This design was run with a modified .lib file in place of the original IHP SG13G2 PDK's. Gate delays, capacitances and power were changed (see the excerpt below), so these are not the results of the original IHP SG13G2. The PDK's .lef, .gds and wire RC files are unchanged.

--- src/rtl/multicycle_control_fsm.sv ---
// Main control FSM for the multicycle MIPS datapath: sequences fetch/decode/execute/memory/writeback,
// drives every datapath select and write enable, and counts retired instructions.
`timescale 1ns/1ps
module multicycle_control_fsm #(
  parameter int CNT_W       = 32,
  parameter bit MEM_WAIT_EN = 1'b1
) (
  input  logic             clk,
  input  logic             rst_n,
  input  logic [5:0]       op,
  input  logic             zero,
  input  logic             mem_ready,
  output logic             iord,
  output logic             mem_write,
  output logic             ir_write,
  output logic             reg_dst,
  output logic             mem_to_reg,
  output logic             reg_write,
  output logic             alu_src_a,
  output logic [1:0]       alu_src_b,
  output logic [1:0]       alu_op,
  output logic [1:0]       pc_src,
  output logic             pc_en,
  output logic             illegal_op,
  output logic [3:0]       state,
  output logic [CNT_W-1:0] instr_count
);

  typedef enum logic [3:0] {
    IDLE   = 4'd0,  FETCH  = 4'd1,  DECODE = 4'd2,  MEMADR = 4'd3,
    MEMRD  = 4'd4,  MEMWB  = 4'd5,  MEMWR  = 4'd6,  RTEX   = 4'd7,
    RTWB   = 4'd8,  BEQEX  = 4'd9,  ADDIEX = 4'd10, ADDIWB = 4'd11,
    JEX    = 4'd12
  } state_t;

  localparam logic [5:0] OP_RTYPE = 6'b000000;
  localparam logic [5:0] OP_LW    = 6'b100011;
  localparam logic [5:0] OP_SW    = 6'b101011;
  localparam logic [5:0] OP_BEQ   = 6'b000100;
  localparam logic [5:0] OP_ADDI  = 6'b001000;
  localparam logic [5:0] OP_J     = 6'b000010;

  state_t state_q;
  logic   rdy;

  assign rdy   = MEM_WAIT_EN ? mem_ready : 1'b1;
  assign state = state_q;

  // Next-state and retire counter. Leaving a final state for FETCH retires one instruction.
  // NOTE: sequential state uses non-blocking assignments so every register samples pre-edge values.
  always_ff @(posedge clk or negedge rst_n) begin
    if (!rst_n) begin
      state_q     <= IDLE;
      instr_count <= '0;
    end else begin
      case (state_q)
        IDLE:   state_q <= FETCH;
        FETCH:  if (rdy) state_q <= DECODE;
        DECODE: begin
          case (op)
            OP_LW, OP_SW: state_q <= MEMADR;
            OP_RTYPE:     state_q <= RTEX;
            OP_BEQ:       state_q <= BEQEX;
            OP_ADDI:      state_q <= ADDIEX;
            OP_J:         state_q <= JEX;
            default:      state_q <= FETCH;
          endcase
        end
        MEMADR: state_q <= (op == OP_LW) ? MEMRD : MEMWR;
        MEMRD:  if (rdy) state_q <= MEMWB;
        MEMWR: begin
          if (rdy) begin
            state_q     <= FETCH;
            instr_count <= instr_count + CNT_W'(1);
          end
        end
        RTEX:   state_q <= RTWB;
        ADDIEX: state_q <= ADDIWB;
        MEMWB, RTWB, BEQEX, ADDIWB, JEX: begin
          state_q     <= FETCH;
          instr_count <= instr_count + CNT_W'(1);
        end
        default: state_q <= IDLE;
      endcase
    end
  end

  // Moore decode of the current state; FETCH writes are additionally gated by the memory handshake.
  // NOTE: every output gets a default before the case so no latch is inferred.
  always_comb begin
    iord       = 1'b0;
    mem_write  = 1'b0;
    ir_write   = 1'b0;
    reg_dst    = 1'b0;
    mem_to_reg = 1'b0;
    reg_write  = 1'b0;
    alu_src_a  = 1'b0;
    alu_src_b  = 2'b00;
    alu_op     = 2'b00;
    pc_src     = 2'b00;
    pc_en      = 1'b0;
    illegal_op = 1'b0;
    case (state_q)
      FETCH: begin
        alu_src_b = 2'b01;
        ir_write  = rdy;
        pc_en     = rdy;
      end
      DECODE: begin
        alu_src_b = 2'b11;
        case (op)
          OP_LW, OP_SW, OP_RTYPE, OP_BEQ, OP_ADDI, OP_J: illegal_op = 1'b0;
          default:                                       illegal_op = 1'b1;
        endcase
      end
      MEMADR, ADDIEX: begin
        alu_src_a = 1'b1;
        alu_src_b = 2'b10;
      end
      MEMRD: iord = 1'b1;
      MEMWB: begin
        mem_to_reg = 1'b1;
        reg_write  = 1'b1;
      end
      MEMWR: begin
        iord      = 1'b1;
        mem_write = 1'b1;
      end
      RTEX: begin
        alu_src_a = 1'b1;
        alu_op    = 2'b10;
      end
      RTWB: begin
        reg_dst   = 1'b1;
        reg_write = 1'b1;
      end
      BEQEX: begin
        alu_src_a = 1'b1;
        alu_op    = 2'b01;
        pc_src    = 2'b01;
        pc_en     = zero;
      end
      ADDIWB: reg_write = 1'b1;
      JEX: begin
        pc_src = 2'b10;
        pc_en  = 1'b1;
      end
      default: ;
    endcase
  end

endmodule

--- config.mk ---
export PLATFORM = ihp-sg13g2
export DESIGN_NAME = multicycle_control_fsm
export DESIGN_NICKNAME = d
export VERILOG_FILES = /design/src/rtl/multicycle_control_fsm.sv
export SDC_FILE = /design/constraint.sdc
export NUM_CORES = 1
export LEC_CHECK = 0
export BUFFER_PORTS_ARGS = -buffer_cell sg13g2_buf_1
export CORE_MARGIN = 30
export CORE_UTILIZATION = 50
export CTS_CLUSTER_SIZE = 7
export DETAILED_ROUTE_END_ITERATION = 8
export LIB_FILES = /design/modified/sg13g2_stdcell_typ_1p20V_25C.lib
export PLACE_DENSITY = 0.77
export SYNTH_ARGS = -nofsm -noshare
export SYNTH_HDL_FRONTEND = slang
export SYNTH_SLANG_ARGS = --single-unit
--- constraint.sdc ---
create_clock -name clk -period 3.17 [get_ports clk]
set_clock_uncertainty 0.15 [all_clocks]
set_input_delay 0.4755 -clock clk [delete_from_list [all_inputs] [get_ports clk]]
set_output_delay 0.4755 -clock clk [all_outputs]
set_load 0.03 [all_outputs]
--- ihp-sg13g2_excerpts/config.mk ---
# From ihp-sg13g2/config.mk (excerpt)
# The design's config.mk overrides what is set with ?=.
export DONT_USE_CELLS += \
sg13g2_lgcp_1 \
sg13g2_sighold \
sg13g2_slgcp_1 \
sg13g2_dfrbp_2
export MIN_ROUTING_LAYER    ?= Metal2
export MAX_ROUTING_LAYER    ?= Metal5
--- ihp-sg13g2_excerpts/tech.lef ---
# From ihp-sg13g2/lef/sg13g2_tech.lef (excerpt)
LAYER Metal2
  TYPE ROUTING ;
  DIRECTION VERTICAL ;
  PITCH 0.48 ;
  WIDTH 0.20 ;
END Metal2
LAYER Metal3
  TYPE ROUTING ;
  DIRECTION HORIZONTAL ;
  PITCH 0.42 ;
  WIDTH 0.20 ;
END Metal3
LAYER Metal4
  TYPE ROUTING ;
  DIRECTION VERTICAL ;
  PITCH 0.48 ;
  WIDTH 0.20 ;
END Metal4
LAYER Metal5
  TYPE ROUTING ;
  DIRECTION HORIZONTAL ;
  PITCH 0.42 ;
  WIDTH 0.20 ;
END Metal5
# From ihp-sg13g2/lef/sg13g2_stdcell.lef (excerpt)
SITE CoreSite
  CLASS CORE ;
  SIZE 0.48 BY 3.78 ;
END CoreSite
--- ihp-sg13g2_excerpts/setRC.tcl ---
# From ihp-sg13g2/setRC.tcl (excerpt)
# Resistance in kohm and capacitance in pF, per um of wire. Final timing uses extracted values instead.
set_layer_rc -layer Metal2 -resistance 2.53519E-03 -capacitance 1.69121E-04
set_layer_rc -layer Metal3 -resistance 1.54329E-03 -capacitance 1.82832E-04
set_layer_rc -layer Metal4 -resistance 6.31424E-04 -capacitance 1.66454E-04
set_layer_rc -layer Metal5 -resistance 6.84051E-04 -capacitance 8.57431E-05
set_wire_rc -signal -resistance 2.07259E-03 -capacitance 1.73072E-04
set_wire_rc -clock -resistance 2.48603E-03 -capacitance 1.44812E-04
--- ihp-sg13g2_excerpts/modified/cells.lib ---
/* modified .lib (not the original values) */
/* Excerpt of the modified library that the flow read. Cells: for some kinds of gate, the type with
   the most instances after synthesis of the first run. Some cells of the worst setup path after
   layout of the first run are included. Delay tables are given for some arcs of that path, cut to
   the rows and columns near its slews and loads. Of an arc's conditions, only those that set its
   delay on the path are kept. Further tables are examples, with their first few index points only.
   Other cells, attributes and tables are omitted. */
/* /design/modified/sg13g2_stdcell_typ_1p20V_25C.lib (modified) */
library (sg13g2_stdcell_typ_1p20V_25C) {
  delay_model : table_lookup;
  capacitive_load_unit (1,pf);
  leakage_power_unit : "1pW";
  time_unit : "1ns";
  voltage_unit : "1V";
  nom_voltage : 1.2;
  power_lut_template (POWER_7x7ds1) {
    variable_1 : input_transition_time;
    variable_2 : total_output_net_capacitance;
  }
  lu_table_template (TIMING_DELAY_7x7ds1) {
    variable_1 : input_net_transition;
    variable_2 : total_output_net_capacitance;
  }
  power_lut_template (passive_POWER_7x1ds1) {
    variable_1 : input_transition_time;
  }
  cell (sg13g2_a21oi_1) {
    area : 9.072;
    cell_leakage_power : 68.6862;
    pin (Y) {
      direction : "output";
      function : "!((A1*A2)+B1)";
      timing () {
        related_pin : "A1";
        timing_sense : negative_unate;
        timing_type : combinational;
        cell_rise (TIMING_DELAY_7x7ds1) {
          index_1 ("0.0186, 0.0966, 0.174");
          index_2 ("0.001, 0.0234, 0.039");
          values ( \
            "0.0487866, 0.185851, 0.279485", \
            "0.0755537, 0.219608, 0.313684", \
            "0.0902061, 0.24799, 0.343262" \
          );
        }
      }
    }
    pin (A1) {
      direction : "input";
      capacitance : 0.00352629;
    }
    pin (A2) {
      direction : "input";
      capacitance : 0.0035679;
    }
    pin (B1) {
      direction : "input";
      capacitance : 0.0033676;
    }
  }
  cell (sg13g2_and2_1) {
    area : 9.072;
    cell_leakage_power : 118.345;
    pin (X) {
      direction : "output";
      function : "(A*B)";
      timing () {
        related_pin : "A";
        timing_sense : positive_unate;
        timing_type : combinational;
        cell_rise (TIMING_DELAY_7x7ds1) {
          index_1 ("0.0186, 0.0966");
          index_2 ("0.001, 0.0234, 0.039");
          values ( \
            "0.0868497, 0.176957, 0.234208", \
            "0.129018, 0.220401, 0.277552" \
          );
        }
      }
    }
    pin (A) {
      direction : "input";
      capacitance : 0.0030765;
    }
    pin (B) {
      direction : "input";
      capacitance : 0.00306871;
    }
  }
  cell (sg13g2_buf_1) {
    area : 7.2576;
    cell_leakage_power : 91.5631;
    pin (X) {
      direction : "output";
      function : "A";
      timing () {
        related_pin : "A";
        timing_sense : positive_unate;
        timing_type : combinational;
        cell_fall (TIMING_DELAY_7x7ds1) {
          index_1 ("0.0966, 0.174, 0.3294");
          index_2 ("0.001, 0.0234, 0.039");
          values ( \
            "0.11369, 0.189041, 0.235523", \
            "0.14021, 0.217407, 0.264034", \
            "0.176524, 0.258803, 0.305304" \
          );
        }
      }
    }
    pin (A) {
      direction : "input";
      capacitance : 0.00262553;
    }
  }
  cell (sg13g2_dfrbpq_1) {
    area : 48.9888;
    cell_leakage_power : 326.73;
    pin (Q) {
      direction : "output";
      function : "IQ";
      timing () {
        related_pin : "CLK";
        timing_sense : non_unate;
        timing_type : rising_edge;
        cell_rise (TIMING_DELAY_7x7ds1) {
          index_1 ("0.0186, 0.0966");
          index_2 ("0.001, 0.0234, 0.039");
          values ( \
            "0.254789, 0.361136, 0.431741", \
            "0.316029, 0.423314, 0.494108" \
          );
        }
      }
    }
    pin (CLK) {
      direction : "input";
      capacitance : 0.00365598;
      internal_power () {
        rise_power (passive_POWER_7x1ds1) {
          index_1 ("0.0186, 0.0966, 0.174");
          values ( \
            "0.00751182, 0.00724914, 0.00726709" \
          );
        }
      }
    }
    pin (D) {
      direction : "input";
      capacitance : 0.0018739;
    }
    pin (RESET_B) {
      direction : "input";
      capacitance : 0.00671439;
    }
    ff (IQ,IQN) {
      clear : "RESET_B'";
      clocked_on : "CLK";
      next_state : "D";
    }
  }
  cell (sg13g2_inv_1) {
    area : 5.4432;
    cell_leakage_power : 73.7137;
    pin (Y) {
      direction : "output";
      function : "!(A)";
      timing () {
        related_pin : "A";
        timing_sense : negative_unate;
        timing_type : combinational;
        cell_rise (TIMING_DELAY_7x7ds1) {
          index_1 ("0.0186, 0.0966, 0.174");
          index_2 ("0.001, 0.0234");
          values ( \
            "0.0220042, 0.0908397", \
            "0.0426217, 0.136296", \
            "0.0529215, 0.172302" \
          );
        }
      }
    }
    pin (A) {
      direction : "input";
      capacitance : 0.00375636;
    }
  }
  cell (sg13g2_mux2_1) {
    area : 18.144;
    cell_leakage_power : 177.364;
    pin (X) {
      direction : "output";
      function : "(!S*A0)+(S*A1)";
      timing () {
        related_pin : "A0";
        timing_sense : positive_unate;
        timing_type : combinational;
        cell_rise (TIMING_DELAY_7x7ds1) {
          index_1 ("0.0186, 0.0966");
          index_2 ("0.001, 0.0234");
          values ( \
            "0.135307, 0.256255", \
            "0.196129, 0.317647" \
          );
        }
      }
    }
    pin (A0) {
      direction : "input";
      capacitance : 0.00272494;
    }
    pin (A1) {
      direction : "input";
      capacitance : 0.00282692;
    }
    pin (S) {
      direction : "input";
      capacitance : 0.0049493;
    }
  }
  cell (sg13g2_nand2_1) {
    area : 7.2576;
    cell_leakage_power : 71.4961;
    pin (Y) {
      direction : "output";
      function : "!(A*B)";
    }
    pin (A) {
      direction : "input";
      capacitance : 0.00314566;
    }
    pin (B) {
      direction : "input";
      capacitance : 0.00324615;
    }
  }
  cell (sg13g2_nand4_1) {
    area : 10.8864;
    pin (Y) {
      direction : "output";
      function : "!(A*B*C*D)";
      timing () {
        related_pin : "B";
        timing_sense : negative_unate;
        timing_type : combinational;
        cell_fall (TIMING_DELAY_7x7ds1) {
          index_1 ("0.174, 0.3294, 0.6408");
          index_2 ("0.001, 0.0234");
          values ( \
            "0.14442, 0.389494", \
            "0.17771, 0.458535", \
            "0.224564, 0.573114" \
          );
        }
      }
      timing () {
        related_pin : "C";
        timing_sense : negative_unate;
        timing_type : combinational;
        cell_fall (TIMING_DELAY_7x7ds1) {
          index_1 ("0.0966, 0.174");
          index_2 ("0.0234, 0.039");
          values ( \
            "0.358878, 0.512533", \
            "0.391462, 0.545985" \
          );
        }
      }
    }
    pin (A) {
      direction : "input";
      capacitance : 0.00312942;
    }
    pin (B) {
      direction : "input";
      capacitance : 0.00328127;
    }
    pin (C) {
      direction : "input";
      capacitance : 0.00330169;
    }
    pin (D) {
      direction : "input";
      capacitance : 0.00326928;
    }
  }
  cell (sg13g2_nor2_1) {
    area : 7.2576;
    cell_leakage_power : 53.071;
    pin (Y) {
      direction : "output";
      function : "!(A+B)";
      internal_power () {
        related_pin : "B";
        rise_power (POWER_7x7ds1) {
          index_1 ("0.0186, 0.0966");
          index_2 ("0.001, 0.0234, 0.039");
          values ( \
            "0.0015888, 0.00188597, 0.00188775", \
            "0.00152947, 0.00170581, 0.00173107" \
          );
        }
      }
    }
    pin (A) {
      direction : "input";
      capacitance : 0.00377044;
    }
    pin (B) {
      direction : "input";
      capacitance : 0.00361963;
    }
  }
  cell (sg13g2_nor3_1) {
    area : 9.072;
    pin (Y) {
      direction : "output";
      function : "!(A+B+C)";
      timing () {
        related_pin : "C";
        timing_sense : negative_unate;
        timing_type : combinational;
        cell_rise (TIMING_DELAY_7x7ds1) {
          index_1 ("0.0966, 0.174, 0.3294");
          index_2 ("0.001, 0.0234");
          values ( \
            "0.148666, 0.530695", \
            "0.1793, 0.587103", \
            "0.22214, 0.698357" \
          );
        }
      }
    }
    pin (A) {
      direction : "input";
      capacitance : 0.00373362;
    }
    pin (B) {
      direction : "input";
      capacitance : 0.0037476;
    }
    pin (C) {
      direction : "input";
      capacitance : 0.00359446;
    }
  }
  cell (sg13g2_nor4_2) {
    area : 21.7728;
    pin (Y) {
      direction : "output";
      function : "!(A+B+C+D)";
      timing () {
        related_pin : "A";
        timing_sense : negative_unate;
        timing_type : combinational;
        cell_rise (TIMING_DELAY_7x7ds1) {
          index_1 ("0.3294, 0.6408, 1.263");
          index_2 ("0.001, 0.0468");
          values ( \
            "0.327243, 0.866712", \
            "0.376159, 0.973991", \
            "0.421539, 1.13681" \
          );
        }
      }
    }
    pin (A) {
      direction : "input";
      capacitance : 0.00714101;
    }
    pin (B) {
      direction : "input";
      capacitance : 0.00708928;
    }
    pin (C) {
      direction : "input";
      capacitance : 0.00703335;
    }
    pin (D) {
      direction : "input";
      capacitance : 0.00686212;
    }
  }
  cell (sg13g2_o21ai_1) {
    area : 9.072;
    cell_leakage_power : 86.1152;
    pin (Y) {
      direction : "output";
      function : "!((A1+A2)*B1)";
      timing () {
        related_pin : "A1";
        timing_sense : negative_unate;
        timing_type : combinational;
        cell_rise (TIMING_DELAY_7x7ds1) {
          index_1 ("0.0186, 0.0966, 0.174");
          index_2 ("0.001, 0.0234");
          values ( \
            "0.0955833, 0.319787", \
            "0.136348, 0.366126", \
            "0.162854, 0.405784" \
          );
        }
      }
    }
    pin (A1) {
      direction : "input";
      capacitance : 0.00323669;
    }
    pin (A2) {
      direction : "input";
      capacitance : 0.00320698;
    }
    pin (B1) {
      direction : "input";
      capacitance : 0.00308124;
    }
  }
  cell (sg13g2_or2_1) {
    area : 9.072;
    cell_leakage_power : 103.406;
    pin (X) {
      direction : "output";
      function : "(A+B)";
      timing () {
        related_pin : "A";
        timing_sense : positive_unate;
        timing_type : combinational;
        cell_rise (TIMING_DELAY_7x7ds1) {
          index_1 ("0.0186, 0.0966, 0.174");
          index_2 ("0.001, 0.0234, 0.039");
          values ( \
            "0.0563667, 0.122341, 0.165774", \
            "0.0935304, 0.160028, 0.203514", \
            "0.117497, 0.184864, 0.228309" \
          );
        }
      }
    }
    pin (A) {
      direction : "input";
      capacitance : 0.00259219;
    }
    pin (B) {
      direction : "input";
      capacitance : 0.00241198;
    }
  }
  cell (sg13g2_xnor2_1) {
    area : 14.5152;
    pin (Y) {
      direction : "output";
      function : "!(A^B)";
      timing () {
        related_pin : "B";
        timing_sense : positive_unate;
        timing_type : combinational;
        when : "A";
        cell_rise (TIMING_DELAY_7x7ds1) {
          index_1 ("0.0966, 0.174, 0.3294, 0.6408");
          index_2 ("0.001, 0.0234");
          values ( \
            "0.122404, 0.205768", \
            "0.148448, 0.232903", \
            "0.185236, 0.272737", \
            "0.236469, 0.332144" \
          );
        }
      }
    }
    pin (A) {
      direction : "input";
      capacitance : 0.0069148;
    }
    pin (B) {
      direction : "input";
      capacitance : 0.00625862;
    }
  }
  cell (sg13g2_xor2_1) {
    area : 14.5152;
    cell_leakage_power : 109.042;
    pin (X) {
      direction : "output";
      function : "(A^B)";
      internal_power () {
        related_pin : "B";
        rise_power (POWER_7x7ds1) {
          index_1 ("0.0186, 0.0966");
          index_2 ("0.001, 0.0234");
          values ( \
            "0.00742155, 0.00698425", \
            "0.00669373, 0.00663575" \
          );
        }
      }
    }
    pin (A) {
      direction : "input";
      capacitance : 0.00706668;
    }
    pin (B) {
      direction : "input";
      capacitance : 0.0063168;
    }
  }
}
# results with the modified .lib
== Use of the excerpt's cells after synthesis of the first run ==
Instances and area
  dfrbpq_1: number 36, area 1763.6 µm²
  nor2_1: number 24, area 174.2 µm²
  nor3_1: number 22, area 199.6 µm²
  xor2_1: number 18, area 261.3 µm²
  inv_1: number 18, area 98.0 µm²
  nand2_1: number 16, area 116.1 µm²
  xnor2_1: number 15, area 217.7 µm²
  a21oi_1: number 10, area 90.7 µm²
  o21ai_1: number 7, area 63.5 µm²
  nand4_1: number 6, area 65.3 µm²
  buf_1: number 6, area 43.5 µm²
  and2_1: number 5, area 45.4 µm²
  or2_1: number 4, area 36.3 µm²
  nor4_2: number 3, area 65.3 µm²
  mux2_1: number 1, area 18.1 µm²
  other types (13): number 38, area 431.8 µm²
  total: number 229, area 3690.5 µm²

== Slew, load and delay along the final worst setup path of the first run ==
Extracted parasitics: loads include the wires, and delays are computed at the effective capacitance, not at the whole load.
Start of the path
  kind: reg-to-reg
  clock arrival at the launching flip-flop: 0.3227 ns
Arc by arc
  dfrbpq_1: arc CLK to Q, edges rise to rise, input wire delay 0.0000 ns, slew at the input 0.0612 ns, load capacitance 0.0200 pF, arc delay 0.3785 ns
  nand4_1: arc C to Y, edges rise to fall, input wire delay 0.0003 ns, slew at the input 0.1442 ns, load capacitance 0.0240 pF, arc delay 0.3847 ns
  nor4_2: arc A to Y, edges fall to rise, input wire delay 0.0003 ns, slew at the input 0.3611 ns, load capacitance 0.0147 pF, arc delay 0.4951 ns
  nand4_1: arc B to Y, edges rise to fall, input wire delay 0.0002 ns, slew at the input 0.3595 ns, load capacitance 0.0052 pF, arc delay 0.2362 ns
  buf_1: arc A to X, edges fall to fall, input wire delay 0.0000 ns, slew at the input 0.1669 ns, load capacitance 0.0375 pF, arc delay 0.2567 ns
  buf_1: arc A to X, edges fall to fall, input wire delay 0.0005 ns, slew at the input 0.1626 ns, load capacitance 0.0234 pF, arc delay 0.2130 ns
  nor3_1: arc C to Y, edges fall to rise, input wire delay 0.0002 ns, slew at the input 0.1064 ns, load capacitance 0.0071 pF, arc delay 0.2570 ns
  xnor2_1: arc B to Y, edges rise to rise, input wire delay 0.0000 ns, slew at the input 0.2553 ns, load capacitance 0.0034 pF, arc delay 0.1770 ns
End of the path
  data arrival time: 2.7225 ns
  required time: 3.1127 ns
  path slack: 0.3902 ns

# results with the modified .lib
==> results of run 1 <==
-- through the flow --
step	instances	instance area [µm²]	worst slack [ns]	power, µW
after global routing	310	4310	0.159	1190
after global placement	297	4160	0.518	906
after floorplan	229	3690	0.482	794
final	310	4310	0.390	1110
after CTS	310	4310	0.376	1130
after detailed placement	297	4160	0.423	914
-- cells in the mapped netlist --
master | count | area share (%)
xor2_1 | 18 | 7.1
dfrbpq_1 | 36 | 48
nor3_1 | 22 | 5.4
or2_1 | 4 | 0.98
a21o_1 | 1 | 0.34
nand3b_1 | 1 | 0.34
and2_1 | 5 | 1.2
a22oi_1 | 1 | 0.29
o21ai_1 | 7 | 1.7
nand2_1 | 16 | 3.1
buf_1 | 6 | 1.2
nand2b_1 | 6 | 1.5
mux2_1 | 1 | 0.49
or3_1 | 1 | 0.34
or4_1 | 3 | 1.2
a21oi_1 | 10 | 2.5
a221oi_1 | 2 | 0.79
nor2b_1 | 2 | 0.49
inv_1 | 18 | 2.7
nor4_2 | 3 | 1.8
nor4_1 | 9 | 2.7
nor3_2 | 2 | 0.88
nor2_1 | 24 | 4.7
buf_4 | 3 | 1.2
xnor2_1 | 15 | 5.9
buf_2 | 2 | 0.49
nand4_1 | 6 | 1.8
nand3_1 | 5 | 1.2
-- cell usage in the layout, fill, tap and decap left out, drive strengths merged, types with 6 or more instances in the layout --
master,netlist,final
nand2,16,16
nor4,12,12
nand4,6,6
nor3,24,24
inv,18,22
xor2,18,18
nor2,24,24
a21oi,10,10
nand2b,6,6
dfrbpq,36,36
o21ai,7,7
xnor2,15,15
buf,11,88
-- sequential cells by signal, indices dropped and copies added (netlist names) --
name,count
state,4
instr_count,32
-- area by class of cell --
class / instances / area, µm² / share of cell area [%]
Timing Repair Buffer: 79 / 575 / 13.3
Multi-Input combinational cell: 164 / 1720 / 40.0
Inverter: 18 / 98.0 / 2.27
Clock inverter: 4 / 21.8 / 0.505
Clock buffer: 9 / 131 / 3.03
Sequential cell: 36 / 1760 / 40.9
-- per-layer routing --
layer	up-vias	track usage, %	wire length [µm]
Metal3	13	6.87	2970
Metal5	-	0	0
Metal4	0	0	49
Metal2	757	13.1	4400
Metal1	958	-	-
-- logic make-up (layout without fill, tap and decap cells) --
logic type	after synthesis	after routing	share of synthesized area, %
buf+inv	29	110	5.51
flops	36	36	47.8
xor+xnor	33	33	13.0
simple gates	109	109	27.6
mux	1	1	0.492
compound gates	21	21	5.60
-- power groups by stage --
stage / clock [µW] / sequential [µW] / combinational, µW
after floorplan: 0 / 542 / 252
after global placement: 0 / 505 / 401
after detailed placement: 0 / 507 / 406
after CTS: 219 / 501 / 407
after global routing: 237 / 507 / 443
final: 212 / 500 / 403
-- worst min path at each step --
stage / startpoint / to / slack [ns]
after floorplan: instr_count[31] / instr_count[31] / 0.42
after global placement: instr_count[31] / instr_count[31] / 0.29
after detailed placement: instr_count[17] / instr_count[17] / 0.32
after CTS: instr_count[7] / instr_count[7] / 0.34
after global routing: instr_count[17] / instr_count[17] / 0.36
final: instr_count[7] / instr_count[7] / 0.34
-- critical path: stages (launching register included) --
cell      delay [ns]
dfrbpq_1        0.38
nand4_1         0.38
nor4_2          0.50
nand4_1         0.24
buf_1           0.26
buf_1           0.21
nor3_1          0.26
xnor2_1         0.18
==> flow_metrics.py, run 1 <==
metrics = {
    "grt": {
        "grt_antenna_before_repair": 0,
        "grt_usage_pct": 4.82,
        "grt_pass1_wl_mm": 11.7,
        "grt_start_max_net_pins": 9,
        "first_global_vias": 1813,
        "overflow": 0,
    },
    "critical_path": {
        "rr_startpoint": "instr_count[12]",
        "crit_path_end": "instr_count[25]",
        "cp-end-kind": "flop",
        "worst-path-max-fanout": 6,
        "path_class": "flop to flop",
        "crit_arrival_ns": 2.72,
        "reg2reg_depth": 7,
        "startpoint": "instr_count[12]",
        "r2r_slack_ns": 0.39,
        "critical_path_required_ns": 3.11,
        "worstSetupStartpointType": "flop",
        "reg2reg_to": "instr_count[25]",
    },
    "timing": {
        "timing.hold.ws_ns": 0.339,
        "final.min_clock_period_ns": 2.78,
        "grt_setup_unrepaired": "false",
        "drv_fanout": 0,
        "max_freq_mhz": 360,
        "finalSetupViolations": 0,
        "period_share_pct": 87.7,
        "hold_viol": 0,
        "slew_viol_final": 0,
        "max_slew_margin_pct": 82.5,
        "final.setup.tns_ns": 0,
        "worstMarginPinSlew_ns": 0.438,
    },
    "route": {
        "firstDrtPassIters": 4,
        "via_per_inst": 5.57,
        "drc_errors": 0,
        "route.vias.total": 1728,
        "wl_per_cell_um": 23.9,
        "routed_wl_mm": 7.41,
        "drtAntennaViolNets": 0,
        "drt_iter0_markers": 137,
    },
    "floorplan": {
        "die_y_um": 146,
        "start_util_pct": 51.9,
        "io_pins": 61,
        "die-area_mm2": 0.0213,
        "core-area_mm2": 0.00711,
        "placementRows": 22,
        "nWellTaps": 0,
        "fp.dieW_um": 146,
    },
    "clock_network": {
        "postCtsSetupBuffers": 0,
        "htree_num_levels": 3,
        "cts_tree": "built",
        "clock_latency_ns": 0.32,
        "root_buffer": "buf_4",
        "cts.hold.buffers_added": 0,
        "clk_pin_slew_ns": 0.06,
        "clkSinkCount": 36,
        "cts_buffers": 9,
        "cts-resized-gates": 0,
        "cts_buffer_depth": 2,
    },
    "power": {
        "leakage_uw": 0.135,
        "pwr-share-clk_pct": 19.0,
        "p_sw_uw": 460,
        "seqPwrFrac_pct": 44.8,
        "power_density_mw_per_mm2": 258,
        "swShare_pct": 41.3,
        "p_int_uw": 655,
        "power_frac_comb_pct": 36.1,
        "peakVddDrop_uv": 1510,
    },
    "synth": {
        "synth_nets": 239,
        "syn_area_mm2": 0.00369,
        "synth_cells": 229,
        "ys_seq_area_share_pct": 47.8,
        "yosys_register_bits": 36,
        "synth_warnings": 1,
        "syn_area_per_cell_um2": 16.1,
        "synth_cell_type_count": 28,
    },
    "layout": {
        "nets": 318,
        "fill_cells": 384,
        "drive_above_1_share_pct": 4.84,
        "final_core_util_pct": 60.7,
        "area_delta_synth_final_pct": 16.9,
        "antenna_cells": 0,
    },
    "run_status": {
        "status": "completed",
    },
    "hold_path": {
        "hp-class": "flop to flop",
        "hold_path_depth": 1,
    },
    "placed_design": {
        "gp_congestion": 0.498,
        "io_buffers": 60,
        "dp_hpwl_mm": 6.15,
    },
    "job": {
        "maxCapViolCount": 0,
    },
}
Note: power is estimated with default switching activity, not from simulation.
==> inputs of run 2 (changes only) <==
==> constraint.sdc (replaced) <==
create_clock -name clk -period 3.5 [get_ports clk]
set_clock_uncertainty 0.15 [all_clocks]
set_input_delay 0.525 -clock clk [delete_from_list [all_inputs] [get_ports clk]]
set_output_delay 0.525 -clock clk [all_outputs]
set_load 0.03 [all_outputs]
# results with the modified .lib
==> run 2 against run 1 <==
Net effect:
- combinational power down 9.2%
- clock power down 8%
- setup slack better by 0.23 ns
- core utilization down 0.13 points
- global-route usage about the same
- design area down 0.21%
- flip-flop and latch count unchanged
- wire length up 0.89%
- critical path depth down 1
- non-clock buffer count down 1
==> flow_metrics.py, run 2 (synthesis results as in run 1) <==
metrics = {
    "timing": {
        "hold_viol": 0,
        "period_share_pct": 82.3,
        "final.min_clock_period_ns": 2.88,
        "max_slew_margin_pct": 82.7,
        "finalSetupViolations": 0,
        "grt_setup_unrepaired": "false",
        "worstMarginPinSlew_ns": 0.434,
        "max_freq_mhz": 347,
        "final.setup.tns_ns": 0,
        "drv_fanout": 0,
        "slew_viol_final": 0,
    },
    "layout": {
        "regMostFlops": "instr_count",
        "fill_cells": 399,
        "largest_register_ffs": 32,
        "seq_area_mm2": 0.00176,
        "multi_input_area_mm2": 0.00172,
        "area_delta_synth_final_pct": 16.6,
        "drive_above_1_share_pct": 4.53,
        "nets": 317,
        "antenna_cells": 0,
        "final_cell_mix": "buf_1 (78), dfrbpq_1 (36), nor2_1 (24), inv_1 (22), nor3_1 (22)",
        "layout_commonest_cell": "buf_1",
        "final_cells": 309,
    },
    "route": {
        "drt_iter0_markers": 133,
        "top_layer_used": "Metal4",
        "wl_metal2_mm": 4.52,
        "wl_per_cell_um": 24.2,
        "via_per_inst": 5.55,
        "drc_errors": 0,
        "route.metal4.wl_um": 67,
        "firstDrtPassIters": 4,
        "drtAntennaViolNets": 0,
        "routed_wl_mm": 7.48,
        "wl_metal3_mm": 2.89,
        "route.vias.total": 1714,
    },
    "clock_network": {
        "clkSinkCount": 36,
        "cts-resized-gates": 0,
        "htree_num_levels": 3,
        "cts_buffer_depth": 2,
        "cts.hold.buffers_added": 0,
        "clk_pin_slew_ns": 0.06,
        "root_buffer": "buf_4",
        "cts_buffers": 9,
        "postCtsSetupBuffers": 0,
        "clock_latency_ns": 0.33,
        "cts_tree": "built",
    },
    "hold_path": {
        "hold_path_depth": 1,
        "hp-class": "flop to flop",
    },
    "critical_path": {
        "critical_path_required_ns": 3.46,
        "worstSetupStartpointType": "flop",
        "worst-path-max-fanout": 8,
        "reg2reg_depth": 6,
        "path_class": "flop to flop",
        "cp-end-kind": "flop",
        "crit_arrival_ns": 2.84,
    },
    "floorplan": {
        "placementRows": 22,
        "nWellTaps": 0,
        "io_pins": 61,
        "die-area_mm2": 0.0213,
        "fp.dieW_um": 146,
        "start_util_pct": 51.9,
        "core-area_mm2": 0.00711,
        "die_y_um": 146,
    },
    "placed_design": {
        "dp_hpwl_mm": 6.15,
        "gp_congestion": 0.498,
        "io_buffers": 60,
        "dp_cells": 296,
    },
    "power": {
        "peakVddDrop_uv": 2260,
        "power_density_mw_per_mm2": 236,
        "leakage_uw": 0.132,
    },
    "grt": {
        "grt_antenna_before_repair": 0,
        "overflow": 0,
        "grt_usage_pct": 4.78,
        "grt_pass1_wl_mm": 11.5,
        "grt_start_max_net_pins": 9,
        "first_global_vias": 1729,
    },
    "run_status": {
        "status": "completed",
    },
    "job": {
        "maxCapViolCount": 0,
    },
}
==> run 2: final timing paths <==
check | from | to | slack, ns
max | instr_count[10] | instr_count[24] | 0.62
min | instr_count[31] | instr_count[31] | 0.33
max reg2reg | instr_count[10] | instr_count[24] | 0.62
min reg2reg | instr_count[31] | instr_count[31] | 0.33
max in group asynchronous | rst_n | instr_count[2] | 1.81
min in group asynchronous | rst_n | instr_count[21] | 0.49
==> run 2: critical path, stage by stage, from the launching register on <==
cell and delay (ns):
dfrbpq_1 0.40, nand4_1 0.42, nor4_2 0.49, nand4_1 0.34, buf_1 0.31, nor3_1 0.33, xor2_1 0.21
==> run 2: report_power, final <==
group          total (µW)  internal [µW]  switching (µW)
logic                 366           97.5             269
clock network         196           84.4             112
registers             452            410            41.6
==> run 2: cell type report <==
type                    count  share of cell area, %
clock buffers               9                   3.04
clock inverters             4                  0.506
inverters                  18                   2.28
multi-input cells         164                   40.1
flip-flops and latches     36                   41.0
repair buffers             78                   13.2
==> run 2: per-stage QoR <==
| stage | setup WS (ns) | utilization (%) | instance area [µm²] | total power (µW) | hold slack, ns |
|---|---|---|---|---|---|
| 6_report | 0.621 | 60.6 | 4300 | 1010 | 0.333 |
| 3_3_place_gp | 0.838 | 58.4 | 4150 | 822 | 0.288 |
| 2_1_floorplan | 0.790 | - | 3690 | 719 | 0.417 |
| 4_1_cts | 0.643 | 60.6 | 4300 | 1030 | 0.331 |
| 5_1_grt | 0.351 | 60.6 | 4300 | 1080 | 0.356 |
| 3_5_place_dp | 0.696 | 58.4 | 4150 | 829 | 0.301 |
==> run 2: layer usage <==
layer | global-route usage [%] | vias to the layer above
Metal2 | 13.1 | 739
Metal5 | 0 | -
Metal1 | - | 959
Metal4 | 0 | 0
Metal3 | 6.73 | 16
